### src/rtl/processador_pkg.sv
// Shared encodings for the parametrised multicycle processor: opcodes, FSM steps, ALU ops.
package processador_pkg;

    localparam logic [2:0] OP_MV   = 3'b000;
    localparam logic [2:0] OP_MVI  = 3'b001;
    localparam logic [2:0] OP_ADD  = 3'b010;
    localparam logic [2:0] OP_SUB  = 3'b011;
    localparam logic [2:0] OP_AND  = 3'b100;
    localparam logic [2:0] OP_MVT  = 3'b101;
    localparam logic [2:0] OP_MVNZ = 3'b110;
    localparam logic [2:0] OP_NOP  = 3'b111;

    typedef enum logic [1:0] {
        T0 = 2'd0,
        T1 = 2'd1,
        T2 = 2'd2,
        T3 = 2'd3
    } state_t;

    typedef enum logic [1:0] {
        ALU_ADD = 2'd0,
        ALU_SUB = 2'd1,
        ALU_AND = 2'd2
    } alu_op_t;

endpackage

### src/rtl/processador_if.sv
// Run/done instruction handshake plus the observable bus and flags of the processor.
interface processador_if #(parameter int DW = 16);
    logic          run;
    logic [DW-1:0] iin;
    logic          done;
    logic [DW-1:0] bus;
    logic          z_flag;
    logic          c_flag;

    modport master (output run, iin, input done, bus, z_flag, c_flag);
    modport slave  (input run, iin, output done, bus, z_flag, c_flag);
endinterface

### src/rtl/proc_alu.sv
// Combinational ALU: add with carry-out, subtract with unsigned borrow, bitwise AND.
module proc_alu
    import processador_pkg::*;
#(
    parameter int DW = 16
) (
    input  alu_op_t       op,
    input  logic [DW-1:0] a,
    input  logic [DW-1:0] b,
    output logic [DW-1:0] result,
    output logic          carry,
    output logic          zero
);

    logic [DW:0] wide;

    always_comb begin
        wide   = '0;
        result = '0;
        carry  = 1'b0;
        case (op)
            ALU_ADD: begin
                wide   = {1'b0, a} + {1'b0, b};
                result = wide[DW-1:0];
                carry  = wide[DW];
            end
            // The extra MSB of a zero-extended difference is set exactly when a < b.
            ALU_SUB: begin
                wide   = {1'b0, a} - {1'b0, b};
                result = wide[DW-1:0];
                carry  = wide[DW];
            end
            ALU_AND: begin
                result = a & b;
            end
            default: begin
                result = '0;
            end
        endcase
        zero = ~|result;
    end

endmodule

### src/rtl/processador_param.sv
// Multicycle processor: register file, A/G latches and the T0..T3 control FSM around a shared bus.
module processador_param
    import processador_pkg::*;
#(
    parameter int DW    = 16,
    parameter int NREGS = 8
) (
    input  logic          clock,
    input  logic          resetn,
    processador_if.slave  pif
);

    state_t        state_q, state_d;
    logic [DW-1:0] ir_q;
    logic [DW-1:0] a_q;
    logic [DW-1:0] g_q;
    logic          z_q, c_q;
    logic [DW-1:0] regs [NREGS];

    logic [2:0]    op, rx, ry;
    logic [DW-7:0] imm;
    logic [DW-1:0] rx_val, ry_val, bus;
    logic          done, wr_en, a_ld, g_ld;
    alu_op_t       alu_op;
    logic [DW-1:0] alu_res;
    logic          alu_carry, alu_zero;

    assign op  = ir_q[DW-1:DW-3];
    assign rx  = ir_q[DW-4:DW-6];
    assign ry  = ir_q[DW-7:DW-9];
    assign imm = ir_q[DW-7:0];

    // Indices beyond NREGS match no entry, so they read as zero.
    always_comb begin
        rx_val = '0;
        ry_val = '0;
        for (int i = 0; i < NREGS; i++) begin
            if (rx == 3'(i)) rx_val = regs[i];
            if (ry == 3'(i)) ry_val = regs[i];
        end
    end

    always_comb begin
        case (op)
            OP_SUB:  alu_op = ALU_SUB;
            OP_AND:  alu_op = ALU_AND;
            default: alu_op = ALU_ADD;
        endcase
    end

    proc_alu #(.DW(DW)) u_alu (
        .op     (alu_op),
        .a      (a_q),
        .b      (bus),
        .result (alu_res),
        .carry  (alu_carry),
        .zero   (alu_zero)
    );

    always_comb begin
        state_d = state_q;
        bus     = '0;
        done    = 1'b0;
        wr_en   = 1'b0;
        a_ld    = 1'b0;
        g_ld    = 1'b0;
        case (state_q)
            T0: begin
                if (pif.run) state_d = T1;
            end
            T1: begin
                state_d = T0;
                done    = 1'b1;
                case (op)
                    OP_MV:   begin bus = ry_val;                     wr_en = 1'b1; end
                    OP_MVI:  begin bus = {{6{1'b0}}, imm};           wr_en = 1'b1; end
                    OP_MVT:  begin bus = {imm[DW/2-1:0], {(DW/2){1'b0}}}; wr_en = 1'b1; end
                    OP_MVNZ: begin bus = ry_val;                     wr_en = ~z_q; end
                    OP_NOP:  begin bus = '0; end
                    default: begin
                        bus     = rx_val;
                        a_ld    = 1'b1;
                        done    = 1'b0;
                        state_d = T2;
                    end
                endcase
            end
            T2: begin
                bus     = ry_val;
                g_ld    = 1'b1;
                state_d = T3;
            end
            T3: begin
                bus     = g_q;
                wr_en   = 1'b1;
                done    = 1'b1;
                state_d = T0;
            end
            default: state_d = T0;
        endcase
    end

    always_ff @(posedge clock) begin
        if (!resetn) begin
            state_q <= T0;
            ir_q    <= '0;
            a_q     <= '0;
            g_q     <= '0;
            z_q     <= 1'b0;
            c_q     <= 1'b0;
            for (int i = 0; i < NREGS; i++) regs[i] <= '0;
        end else begin
            state_q <= state_d;
            if (state_q == T0 && pif.run) ir_q <= pif.iin;
            if (a_ld) a_q <= bus;
            if (g_ld) begin
                g_q <= alu_res;
                z_q <= alu_zero;
                c_q <= alu_carry;
            end
            for (int i = 0; i < NREGS; i++) begin
                if (wr_en && rx == 3'(i)) regs[i] <= bus;
            end
        end
    end

    assign pif.done   = done;
    assign pif.bus    = bus;
    assign pif.z_flag = z_q;
    assign pif.c_flag = c_q;

endmodule

### src/flat_wrapper.sv
// flat-port wrapper written by rule: the top's interface ports become plain ports
module processador_param_flat import processador_pkg::*;
#(
    parameter int DW    = 16,
    parameter int NREGS = 8
)
  (clock, resetn, pif_run, pif_iin, pif_done, pif_bus, pif_z_flag, pif_c_flag);
  processador_if #(.DW(DW)) pif_i ();
  input  logic clock;
  input  logic resetn;
  input wire logic [$bits(pif_i.run)-1:0] pif_run;
  input wire logic [$bits(pif_i.iin)-1:0] pif_iin;
  output wire logic [$bits(pif_i.done)-1:0] pif_done;
  output wire logic [$bits(pif_i.bus)-1:0] pif_bus;
  output wire logic [$bits(pif_i.z_flag)-1:0] pif_z_flag;
  output wire logic [$bits(pif_i.c_flag)-1:0] pif_c_flag;
  assign pif_i.run = pif_run;
  assign pif_i.iin = pif_iin;
  assign pif_done = pif_i.done;
  assign pif_bus = pif_i.bus;
  assign pif_z_flag = pif_i.z_flag;
  assign pif_c_flag = pif_i.c_flag;
  processador_param #(.DW(DW), .NREGS(NREGS)) u_core (.clock(clock), .resetn(resetn), .pif(pif_i));
endmodule
### config.mk
export PLATFORM = asap7
export DESIGN_NAME = processador_param_flat
export DESIGN_NICKNAME = d
export VERILOG_FILES = /design/src/rtl/processador_pkg.sv /design/src/rtl/processador_if.sv /design/src/rtl/proc_alu.sv /design/src/rtl/processador_param.sv /design/src/flat_wrapper.sv
export SDC_FILE = /design/constraint.sdc
export NUM_CORES = 1
export LEC_CHECK = 0
export ABC_AREA = 1
export BUFFER_PORTS_ARGS = -buffer_cell BUFx4_ASAP7_75t_R
export CAP_MARGIN = 20
export CELL_PAD_IN_SITES_DETAIL_PLACEMENT = 0
export CELL_PAD_IN_SITES_GLOBAL_PLACEMENT = 1
export CORE_ASPECT_RATIO = 0.75
export CORE_MARGIN = 2
export CORE_UTILIZATION = 54
export CORNER = WC
export DETAILED_ROUTE_END_ITERATION = 7
export PLACE_DENSITY_LB_ADDON = 0.3
export SLEW_MARGIN = 40
export SYNTH_ARGS = -nofsm -noshare
export SYNTH_HDL_FRONTEND = slang
export SYNTH_SLANG_ARGS = --single-unit
### constraint.sdc
# times in ps, capacitances in fF
create_clock -name clock -period 1560 [get_ports clock]
set_input_delay 156 -clock clock [delete_from_list [all_inputs] [get_ports clock]]
set_output_delay 156 -clock clock [all_outputs]
set_load 2 [all_outputs]
==> results of run 1 <==
[critical path: stages, from the launching register on]
cell and delay [ps]:
DFFHQNx1_ASAP7_75t_R 73, BUFx2_ASAP7_75t_R 87, INVx3_ASAP7_75t_R 77, NAND2x1_ASAP7_75t_R 37, BUFx2_ASAP7_75t_R 76, INVx1_ASAP7_75t_R 74, AOI22x1_ASAP7_75t_R 36, NAND2x1_ASAP7_75t_R 22
NOR2x1_ASAP7_75t_R 21, OAI21x1_ASAP7_75t_R 28, NOR2x1_ASAP7_75t_R 44, INVx1_ASAP7_75t_R 58, FAx1_ASAP7_75t_R 63, INVx1_ASAP7_75t_R 38, OAI21x1_ASAP7_75t_R 20, AOI21x1_ASAP7_75t_R 36
NAND3x1_ASAP7_75t_R 33, NAND2x1_ASAP7_75t_R 19, XOR2x2_ASAP7_75t_R 51, NOR2x1_ASAP7_75t_R 16, NOR2x1_ASAP7_75t_R 28, NAND2x1_ASAP7_75t_R 20, NOR2x1_ASAP7_75t_R 21, NAND2x1_ASAP7_75t_R 18
AOI21x1_ASAP7_75t_R 20
[metal layers]
layer / share of wire / wire length (um)
M5: 0.015 / 78
M7: 0 / 0
M6: 0 / 0
M2: 0.39 / 2058
M3: 0.46 / 2403
M4: 0.14 / 721
[synthesized netlist by cell type, types with 2 or more instances]
library cell / count / area share
AND2x2_ASAP7_75t_R: 73 / 0.031
AND3x1_ASAP7_75t_R: 27 / 0.011
AO21x1_ASAP7_75t_R: 112 / 0.048
AO22x1_ASAP7_75t_R: 3 / 0.0019
AO32x1_ASAP7_75t_R: 100 / 0.057
AOI211x1_ASAP7_75t_R: 3 / 0.0026
AOI21x1_ASAP7_75t_R: 105 / 0.060
AOI22x1_ASAP7_75t_R: 42 / 0.030
BUFx2_ASAP7_75t_R: 172 / 0.061
BUFx3_ASAP7_75t_R: 14 / 0.0060
BUFx4f_ASAP7_75t_R: 4 / 0.0023
BUFx6f_ASAP7_75t_R: 6 / 0.0043
DFFHQNx1_ASAP7_75t_R: 180 / 0.26
FAx1_ASAP7_75t_R: 2 / 0.0020
INVx1_ASAP7_75t_R: 323 / 0.069
INVx2_ASAP7_75t_R: 5 / 0.0014
INVx3_ASAP7_75t_R: 6 / 0.0021
MAJx2_ASAP7_75t_R: 2 / 0.0013
NAND2x1_ASAP7_75t_R: 178 / 0.076
NAND2x2_ASAP7_75t_R: 22 / 0.016
NAND3x1_ASAP7_75t_R: 44 / 0.034
NOR2x1_ASAP7_75t_R: 178 / 0.076
NOR2x2_ASAP7_75t_R: 9 / 0.0064
NOR3x1_ASAP7_75t_R: 8 / 0.0062
OA211x2_ASAP7_75t_R: 21 / 0.012
OA21x2_ASAP7_75t_R: 22 / 0.011
OAI21x1_ASAP7_75t_R: 124 / 0.070
OAI22x1_ASAP7_75t_R: 48 / 0.034
OR3x1_ASAP7_75t_R: 2 / 0.00085
OR4x1_ASAP7_75t_R: 2 / 0.00099
XOR2x2_ASAP7_75t_R: 6 / 0.0047
[kinds of logic after synthesis]
family | count (synthesis) | synth area share
buffers and inverters | 533 | 0.1478
DFF | 180 | 0.2550
and+or+nand+nor | 547 | 0.2612
xor gates and xnor gates | 6 | 0.004676
adders and majority gates | 4 | 0.003259
AOI/OAI and AO/OA | 584 | 0.3280
[path summary, 6_finish.rpt]
path,from,endpoint,cells after the start
setup / recovery,u_core.ir_q[9],u_core.pif.z_flag,24
hold / removal,u_core.regs[0][53],u_core.regs[0][53],1
hold reg to reg,u_core.regs[0][53],u_core.regs[0][53],1
setup reg to reg,u_core.ir_q[9],u_core.pif.z_flag,24
[registers in the layout, summed over array words and instances (netlist names)]
| signal | count |
|---|---|
| u_core.a_q | 16 |
| u_core.g_q | 16 |
| u_core.ir_q | 16 |
| u_core.pif.c_flag | 1 |
| u_core.pif.z_flag | 1 |
| u_core.regs | 128 |
| u_core.state_q | 2 |
[area by class of cell]
type | instances | area (um^2) | share of cell area
clock inverters | 4 | 0.6269 | 0.002965
clock buffers | 27 | 7.975 | 0.03771
flip-flops and latches | 180 | 52.49 | 0.2482
well taps | 124 | 3.616 | 0.01710
inverters | 336 | 15.08 | 0.07129
repair buffers | 90 | 8.792 | 0.04157
multi-input cells | 1141 | 122.9 | 0.5812
[metrics by stage]
| step | cells | setup WS, ps |
|---|---|---|
| after floorplan | 1854 | 683.7 |
| after global placement | 1838 | 531.6 |
| after detailed placement | 1859 | 517.0 |
| after CTS | 1890 | 504.0 |
| after global routing | 1902 | 449.9 |
| final | 1902 | 495.8 |
[where the power goes]
part	switching [mW]	total [mW]	leakage [nW]	internal, mW
logic	0.0280	0.0422	2210	0.0121
registers	0.00205	0.113	457	0.110
clock network	0.0469	0.134	181	0.0874
total	0.0769	0.290	2840	0.210
==> impl_metrics.prom, run 1 <==
# TYPE chip_impl_metric gauge
chip_impl_info{name="outcome",value="complete, no violations"} 1
chip_impl_metric{name="cts.htree.levels",unit=""} 4
chip_impl_metric{name="floorplan.die.width",unit="um"} 26.54
chip_impl_metric{name="die_height",unit="um"} 20.91
chip_impl_metric{name="reg2reg_setup_slack",unit="ps"} 496
chip_impl_metric{name="cts_made_buffers",unit=""} 17
chip_impl_metric{name="critical_path.max_fanout",unit=""} 15
chip_impl_metric{name="mappedNetlistArea",unit="um^2"} 205.8
chip_impl_metric{name="num-nets-final",unit=""} 1787
chip_impl_metric{name="ys_seq_area_frac",unit=""} 0.2550
chip_impl_metric{name="dr.first_iter.drc_count",unit=""} 241
chip_impl_metric{name="synth.avg_cell_area",unit="um^2"} 0.1110
chip_impl_metric{name="num_vias",unit=""} 15610
chip_impl_metric{name="drtPass1Iterations",unit=""} 4
chip_impl_metric{name="ant_nets",unit=""} 0
chip_impl_metric{name="design.core.area",unit="um^2"} 376.0
chip_impl_metric{name="ctsLongestPathBuffers",unit=""} 2
chip_impl_metric{name="maxCapViolCount",unit=""} 0
chip_impl_metric{name="setup_viol",unit=""} 0
chip_impl_metric{name="fp.dieArea",unit="um^2"} 554.9
chip_impl_metric{name="fin_area",unit="um^2"} 211.5
chip_impl_info{name="grt_setup_unrepaired",value="no"} 1
chip_impl_metric{name="max-vdd-ir-drop",unit="mV"} 1.182
chip_impl_metric{name="timing.clock.skew",unit="ps"} 16.17
chip_impl_metric{name="holdWs",unit="ps"} 88.63
chip_impl_metric{name="num-fill-cells",unit=""} 2033
chip_impl_info{name="busiest_layer",value="M2"} 1
chip_impl_metric{name="grt_use_m3",unit=""} 0.2156
chip_impl_metric{name="period_minus_slack",unit="ps"} 1064
chip_impl_info{name="holdCritPathClass",value="flip-flop to flip-flop"} 1
chip_impl_metric{name="highest_clock_rate",unit="MHz"} 939.7
chip_impl_metric{name="dpl-instance-area",unit="um^2"} 201.6
chip_impl_metric{name="pin_count_of_the_biggest_net_entering_global_routing",unit=""} 52
chip_impl_metric{name="final_max_slew_viol_count",unit=""} 0
chip_impl_metric{name="slew-limit-headroom",unit=""} 0.4227
chip_impl_metric{name="detailedPlacementHpwl",unit="mm"} 4.124
chip_impl_metric{name="ys.warnings.count",unit=""} 1
chip_impl_metric{name="global_route.overflow_total",unit=""} 0
chip_impl_metric{name="cts_setup_buffers",unit=""} 0
chip_impl_metric{name="antennaDiodeCount",unit=""} 0
chip_impl_metric{name="synth-async-reset-ratio",unit=""} 0
chip_impl_metric{name="worst_setup_hold_path_clk_slew",unit="ps"} 20
chip_impl_metric{name="tritoncts_sinks",unit=""} 180
chip_impl_metric{name="cp_data_arrival_time",unit="ps"} 1149
chip_impl_metric{name="timing.critical_path.required",unit="ps"} 1645
chip_impl_metric{name="m4_usage",unit=""} 0.03504
chip_impl_metric{name="drcViolationCount",unit=""} 0
chip_impl_metric{name="fin_crit_sh",unit=""} 0.6822
chip_impl_info{name="layout.cells.most_common_list",value="322 x INVx1_ASAP7_75t_R, 180 x DFFHQNx1_ASAP7_75t_R, 178 x NAND2x1_ASAP7_75t_R, 178 x NOR2x1_ASAP7_75t_R, 124 x OAI21x1_ASAP7_75t_R"} 1
chip_impl_metric{name="floorplan.initialDensity",unit=""} 0.5473
chip_impl_metric{name="num_io_pins",unit=""} 38
chip_impl_metric{name="post_route_cells_drive_above_1_share",unit=""} 0.1659
chip_impl_metric{name="fin_total_pwr",unit="uW"} 289.6
chip_impl_metric{name="cts_resized",unit=""} 0
chip_impl_metric{name="grt_first_pass_wirelength",unit="mm"} 7.803
chip_impl_info{name="root_buffer",value="BUFx8_ASAP7_75t_R"} 1
chip_impl_metric{name="number_of_distinct_library_cell_variants_in_the_gate_level_netlist_after_synthesis",unit=""} 42
chip_impl_metric{name="totalWireLength",unit="mm"} 5.261
chip_impl_metric{name="p_r_area_growth_vs_syn",unit="%"} 2.749
chip_impl_metric{name="row_count",unit=""} 62
chip_impl_info{name="crit_type",value="flip-flop to flip-flop"} 1
chip_impl_metric{name="leak",unit="nW"} 2843
chip_impl_metric{name="gate_count_after_technology_mapping",unit=""} 1854
chip_impl_metric{name="cellPowerDensity",unit="nW/um^2"} 1369
chip_impl_metric{name="setup_tns",unit="ps"} 0
chip_impl_metric{name="timing_worst_slew_pin_value",unit="ps"} 184.7
chip_impl_metric{name="grt.m2_usage",unit=""} 0.2836
chip_impl_metric{name="gp_congestion",unit=""} 0.6468
chip_impl_metric{name="finalCoreUtilization",unit=""} 0.5623
chip_impl_metric{name="synth.net_count",unit=""} 1875
chip_impl_info{name="tritoncts",value="done"} 1
chip_impl_metric{name="avgViaCountPerCell",unit=""} 8.205
chip_impl_metric{name="number_of_global_route_vias_before_repair",unit=""} 13600
chip_impl_metric{name="grt_util_all_layers",unit=""} 0.1134
chip_impl_info{name="final_common_cell",value="INVx1_ASAP7_75t_R"} 1
chip_impl_metric{name="register_bit_total_from_synthesis",unit=""} 180
chip_impl_metric{name="post_drt_wl_per_cell",unit="um"} 2.766
chip_impl_info{name="synthFlopType",value="DFFHQNx1_ASAP7_75t_R"} 1
chip_impl_metric{name="cts-hold-fix-buffers",unit=""} 0
chip_impl_info{name="timing.critical_path.from_type",value="flip-flop"} 1
chip_impl_info{name="endpoint_kind",value="flip-flop"} 1
chip_impl_metric{name="timing_hold_violations_final",unit=""} 0
chip_impl_metric{name="numPortBuffers",unit=""} 37
chip_impl_metric{name="worst_skew_pair.late_latency",unit="ps"} 122
(Power assumes the default switching activity.)
==> inputs of run 2 (changes only) <==
--- a/config.mk
+++ b/config.mk
@@ -5,14 +5,14 @@
 export SDC_FILE = /design/constraint.sdc
 export NUM_CORES = 1
 export LEC_CHECK = 0
-export ABC_AREA = 1
+export ABC_AREA = 0
 export BUFFER_PORTS_ARGS = -buffer_cell BUFx4_ASAP7_75t_R
 export CAP_MARGIN = 20
 export CELL_PAD_IN_SITES_DETAIL_PLACEMENT = 0
 export CELL_PAD_IN_SITES_GLOBAL_PLACEMENT = 1
 export CORE_ASPECT_RATIO = 0.75
 export CORE_MARGIN = 2
-export CORE_UTILIZATION = 54
+export CORE_UTILIZATION = 45
 export CORNER = WC
 export DETAILED_ROUTE_END_ITERATION = 7
 export PLACE_DENSITY_LB_ADDON = 0.3
==> constraint.sdc (replaced) <==
# times in ps, capacitances in fF
create_clock -name clock -period 874 [get_ports clock]
set_input_delay 87.4 -clock clock [delete_from_list [all_inputs] [get_ports clock]]
set_output_delay 87.4 -clock clock [all_outputs]
set_load 2 [all_outputs]
==> run 2 against run 1 <==
The flow now finishes with violations (setup timing); register-to-register slack worse by 550 ps; critical path depth is 6 lower; total power is 91% higher; clock power is 75% higher; global-route usage is 0.86 points higher; worst setup slack worse by 550 ps; maximum frequency is 15% higher; synthesized area is 10% lower; largest power group unchanged; largest cell class unchanged; first-iteration DRC count is 71% higher; non-clock buffer count is 259 higher; worst hold slack worse by 60 ps; cell count is 0.74% lower.
==> impl_metrics.prom, run 2 <==
# TYPE chip_impl_metric gauge
chip_impl_info{name="final_common_cell",value="BUFx2_ASAP7_75t_R"} 1
chip_impl_metric{name="ctsLongestPathBuffers",unit=""} 2
chip_impl_info{name="outcome",value="finished with violations"} 1
chip_impl_info{name="timing.critical_path.from_type",value="flip-flop"} 1
chip_impl_info{name="critical-path-top-delay-family",value="compound AO/OA/AOI/OAI gates"} 1
chip_impl_metric{name="gp_congestion",unit=""} 0.6497
chip_impl_metric{name="period_minus_slack",unit="ps"} 927.7
chip_impl_info{name="post-synth-top-area-cell",value="DFFHQNx1_ASAP7_75t_R"} 1
chip_impl_metric{name="highest_clock_rate",unit="MHz"} 1078
chip_impl_metric{name="dr.first_iter.drc_count",unit=""} 413
chip_impl_metric{name="timing_worst_slew_pin_value",unit="ps"} 187.5
chip_impl_info{name="violations",value="setup timing"} 1
chip_impl_metric{name="worst_setup_hold_path_clk_slew",unit="ps"} 25
chip_impl_info{name="worst_path_max_delay_cell",value="DFFHQNx2_ASAP7_75t_R"} 1
chip_impl_info{name="post-synth-top-count-cell",value="DFFHQNx1_ASAP7_75t_R"} 1
chip_impl_info{name="root_buffer",value="BUFx8_ASAP7_75t_R"} 1
chip_impl_metric{name="num_io_pins",unit=""} 38
chip_impl_metric{name="tritoncts_sinks",unit=""} 180
chip_impl_metric{name="number_of_distinct_library_cell_variants_in_the_gate_level_netlist_after_synthesis",unit=""} 48
chip_impl_metric{name="cp_buf_inv_count",unit=""} 3
chip_impl_metric{name="cellPowerDensity",unit="nW/um^2"} 2565
chip_impl_info{name="cp_cell_sequence",value="INVx1 > BUFx6f > NAND2x1 > OA211x2 > AOI221x1 > OA31x2 > INVx2 > FAx1 > OR2x2 > AND4x1 > OA222x2 > OR2x2 > XNOR2x2 > AOI221x1 > AND5x1 > OA211x2 > AND5x1 > AO21x2"} 1
chip_impl_metric{name="max-vdd-ir-drop",unit="mV"} 1.582
chip_impl_metric{name="timing.clock.skew",unit="ps"} 11.22
chip_impl_metric{name="pin_count_of_the_biggest_net_entering_global_routing",unit=""} 51
chip_impl_metric{name="gate_count_after_technology_mapping",unit=""} 1534
chip_impl_metric{name="worst_skew_pair.late_latency",unit="ps"} 119
chip_impl_metric{name="multi_input_combinational_cell_area",unit="um^2"} 113.1
chip_impl_info{name="ys_top_cells_by_area",value="DFFHQNx1_ASAP7_75t_R 28%, AO21x1_ASAP7_75t_R 7.2%, AND3x1_ASAP7_75t_R 5.3%"} 1
chip_impl_metric{name="num-fill-cells",unit=""} 2092
chip_impl_metric{name="numPortBuffers",unit=""} 37
chip_impl_metric{name="post_route_cells_drive_above_1_share",unit=""} 0.4114
chip_impl_info{name="holdCritPathClass",value="input pin to flip-flop"} 1
chip_impl_metric{name="antennaDiodeCount",unit=""} 0
chip_impl_metric{name="timing.critical_path.required",unit="ps"} 969
chip_impl_metric{name="final_max_slew_viol_count",unit=""} 0
chip_impl_metric{name="setup_viol",unit=""} 8
chip_impl_metric{name="number_of_global_route_vias_before_repair",unit=""} 14050
chip_impl_metric{name="p_r_area_growth_vs_syn",unit="%"} 16.71
chip_impl_metric{name="worst_case_setup_slack_after_placement",unit="ps"} -53.57
chip_impl_metric{name="setup_tns",unit="ps"} -275.1
chip_impl_metric{name="register_bit_total_from_synthesis",unit=""} 180
chip_impl_metric{name="synth-async-reset-ratio",unit=""} 0
chip_impl_info{name="crit_type",value="flip-flop to flip-flop"} 1
chip_impl_metric{name="floorplan.die.width",unit="um"} 27.37
chip_impl_metric{name="critical_path.max_fanout",unit=""} 5
chip_impl_metric{name="holdWs",unit="ps"} 28.28
chip_impl_metric{name="grt_first_pass_wirelength",unit="mm"} 8.779
chip_impl_metric{name="drcViolationCount",unit=""} 0
chip_impl_metric{name="final.setup.worst_slack",unit="ps"} -53.70
chip_impl_metric{name="maxCapViolCount",unit=""} 0
chip_impl_metric{name="grt_util_all_layers",unit=""} 0.1220
chip_impl_info{name="grt_setup_unrepaired",value="yes"} 1
chip_impl_metric{name="die_height",unit="um"} 21.53
chip_impl_metric{name="row_count",unit=""} 64
chip_impl_metric{name="floorplan.initialDensity",unit=""} 0.4583
chip_impl_info{name="synthFlopType",value="DFFHQNx1_ASAP7_75t_R"} 1
chip_impl_metric{name="slew-limit-headroom",unit=""} 0.4142
chip_impl_metric{name="fin_total_pwr",unit="uW"} 551.9
chip_impl_metric{name="cts-hold-fix-buffers",unit=""} 0
chip_impl_metric{name="ant_nets",unit=""} 0
chip_impl_metric{name="cp_data_arrival_time",unit="ps"} 1022
chip_impl_metric{name="avgViaCountPerCell",unit=""} 8.920
chip_impl_metric{name="dpl-instance-area",unit="um^2"} 203.5
chip_impl_metric{name="synth.net_count",unit=""} 1555
chip_impl_metric{name="ys.warnings.count",unit=""} 1
chip_impl_metric{name="mappedNetlistArea",unit="um^2"} 184.3
chip_impl_metric{name="cts.htree.levels",unit=""} 4
chip_impl_metric{name="totalWireLength",unit="mm"} 6.149
chip_impl_metric{name="post_drt_wl_per_cell",unit="um"} 3.257
chip_impl_info{name="synth_commonest_cells",value="180 x DFFHQNx1_ASAP7_75t_R, 152 x AO21x1_ASAP7_75t_R, 132 x INVx1_ASAP7_75t_R, 128 x BUFx2_ASAP7_75t_R, 111 x AND3x1_ASAP7_75t_R"} 1
chip_impl_metric{name="design.core.area",unit="um^2"} 402.2
chip_impl_metric{name="num-nets-final",unit=""} 1768
chip_impl_info{name="layout.cells.most_common_list",value="225 x BUFx2_ASAP7_75t_R, 174 x DFFHQNx1_ASAP7_75t_R, 151 x AO21x1_ASAP7_75t_R"} 1
chip_impl_info{name="tritoncts",value="done"} 1
chip_impl_metric{name="ys_seq_area_frac",unit=""} 0.2848
chip_impl_metric{name="cp_slowest_stage_delay",unit="ps"} 100
chip_impl_metric{name="fin_area",unit="um^2"} 215.1
chip_impl_metric{name="sequential_cell_area",unit="um^2"} 52.59
chip_impl_metric{name="fin_crit_sh",unit=""} 1.061
chip_impl_metric{name="drtPass1Iterations",unit=""} 4
chip_impl_info{name="largest-register",value="u_core.regs"} 1
chip_impl_metric{name="number_of_flip_flops_under_the_largest_register_name",unit=""} 128
chip_impl_info{name="endpoint_kind",value="flip-flop"} 1
chip_impl_metric{name="fp.dieArea",unit="um^2"} 589.2
chip_impl_metric{name="cts_made_buffers",unit=""} 17
chip_impl_metric{name="detailedPlacementHpwl",unit="mm"} 4.678
chip_impl_metric{name="global_route.overflow_total",unit=""} 0
chip_impl_metric{name="timing_hold_violations_final",unit=""} 0
chip_impl_metric{name="synth.avg_cell_area",unit="um^2"} 0.1202
chip_impl_metric{name="yosysTopAreaCellShare",unit=""} 0.2848
chip_impl_metric{name="num_vias",unit=""} 16840
chip_impl_metric{name="leak",unit="nW"} 3190
run 2: cell count changes in the layout (fill, tap and decap cells not counted), moves of 43 or more:
cell / delta
OA211x2_ASAP7_75t_R: +55
OAI21x1_ASAP7_75t_R: -82
NAND2x1_ASAP7_75t_R: -72
OR3x1_ASAP7_75t_R: +69
NOR2x1_ASAP7_75t_R: -123
AND3x1_ASAP7_75t_R: +84
BUFx2_ASAP7_75t_R: +206
INVx1_ASAP7_75t_R: -195
AOI21x1_ASAP7_75t_R: -85
AO32x1_ASAP7_75t_R: -81
NAND3x1_ASAP7_75t_R: -43
run 2: final timing paths:
check | start | end | slack [ps] | cells after the start
worst max register to register | u_core.ir_q[11] | u_core.pif.z_flag | -54 | 18
worst min-delay path | pif_iin[3] | u_core.ir_q[3] | 28 | 2
worst min register to register | u_core.regs[0][115] | u_core.regs[0][115] | 78 | 1
worst max-delay path | u_core.ir_q[11] | u_core.pif.z_flag | -54 | 18
run 2: repair_timing:
action	in CTS	in global routing
setup buffers	7	4
gates cloned	0	0
setup endpoints to repair	8	8
pin swaps	19	19
gates resized for setup	17	4
run 2: metal layers:
metal  global-route usage  routed length, um  part of all wire  vias up
M1                      -                  -                 -     5875
M2                 0.2988               2274              0.37     9252
M3                 0.2282               2733              0.44     1597
M4                0.05017               1054              0.17      114
M5                0.01625                 82             0.013        3
M6                      0                  4           0.00065        0
M7                      0                  0                 0        -
run 2: cell type report:
type | instances | share of cell area
well taps | 128 | 0.01735
multi-input cells | 1059 | 0.5255
inverters | 140 | 0.02982
clock inverters | 11 | 0.01464
clock buffers | 21 | 0.03111
flip-flops and latches | 180 | 0.2445
repair buffers | 349 | 0.1371
run 2: cells by family (layout without fill, tap and decap cells):
logic type | after synthesis | after routing | share of synthesized area
XOR/XNOR | 25 | 25 | 0.02191
adder cells (fa/ha/maj) | 21 | 21 | 0.01574
AND/OR/NAND/NOR | 505 | 505 | 0.2466
flip-flops | 180 | 180 | 0.2848
buffers and inverters | 295 | 521 | 0.1020
AO/OA/AOI/OAI | 508 | 508 | 0.3291
run 2: power by group:
part	internal [mW]	leakage (nW)	total [mW]	switching, mW
Sequential	0.197	461	0.201	0.00391
Clock	0.138	171	0.235	0.0960
Combinational	0.0503	2560	0.116	0.0630
Total	0.386	3190	0.552	0.163
run 2: metrics by stage:
stage | utilization | cells
4_1_cts | 0.5327 | 1882
6_report | 0.5349 | 1888
5_1_grt | 0.5349 | 1888
3_3_place_gp | 0.4990 | 1814
3_5_place_dp | 0.5059 | 1843
2_1_floorplan | - | 1534
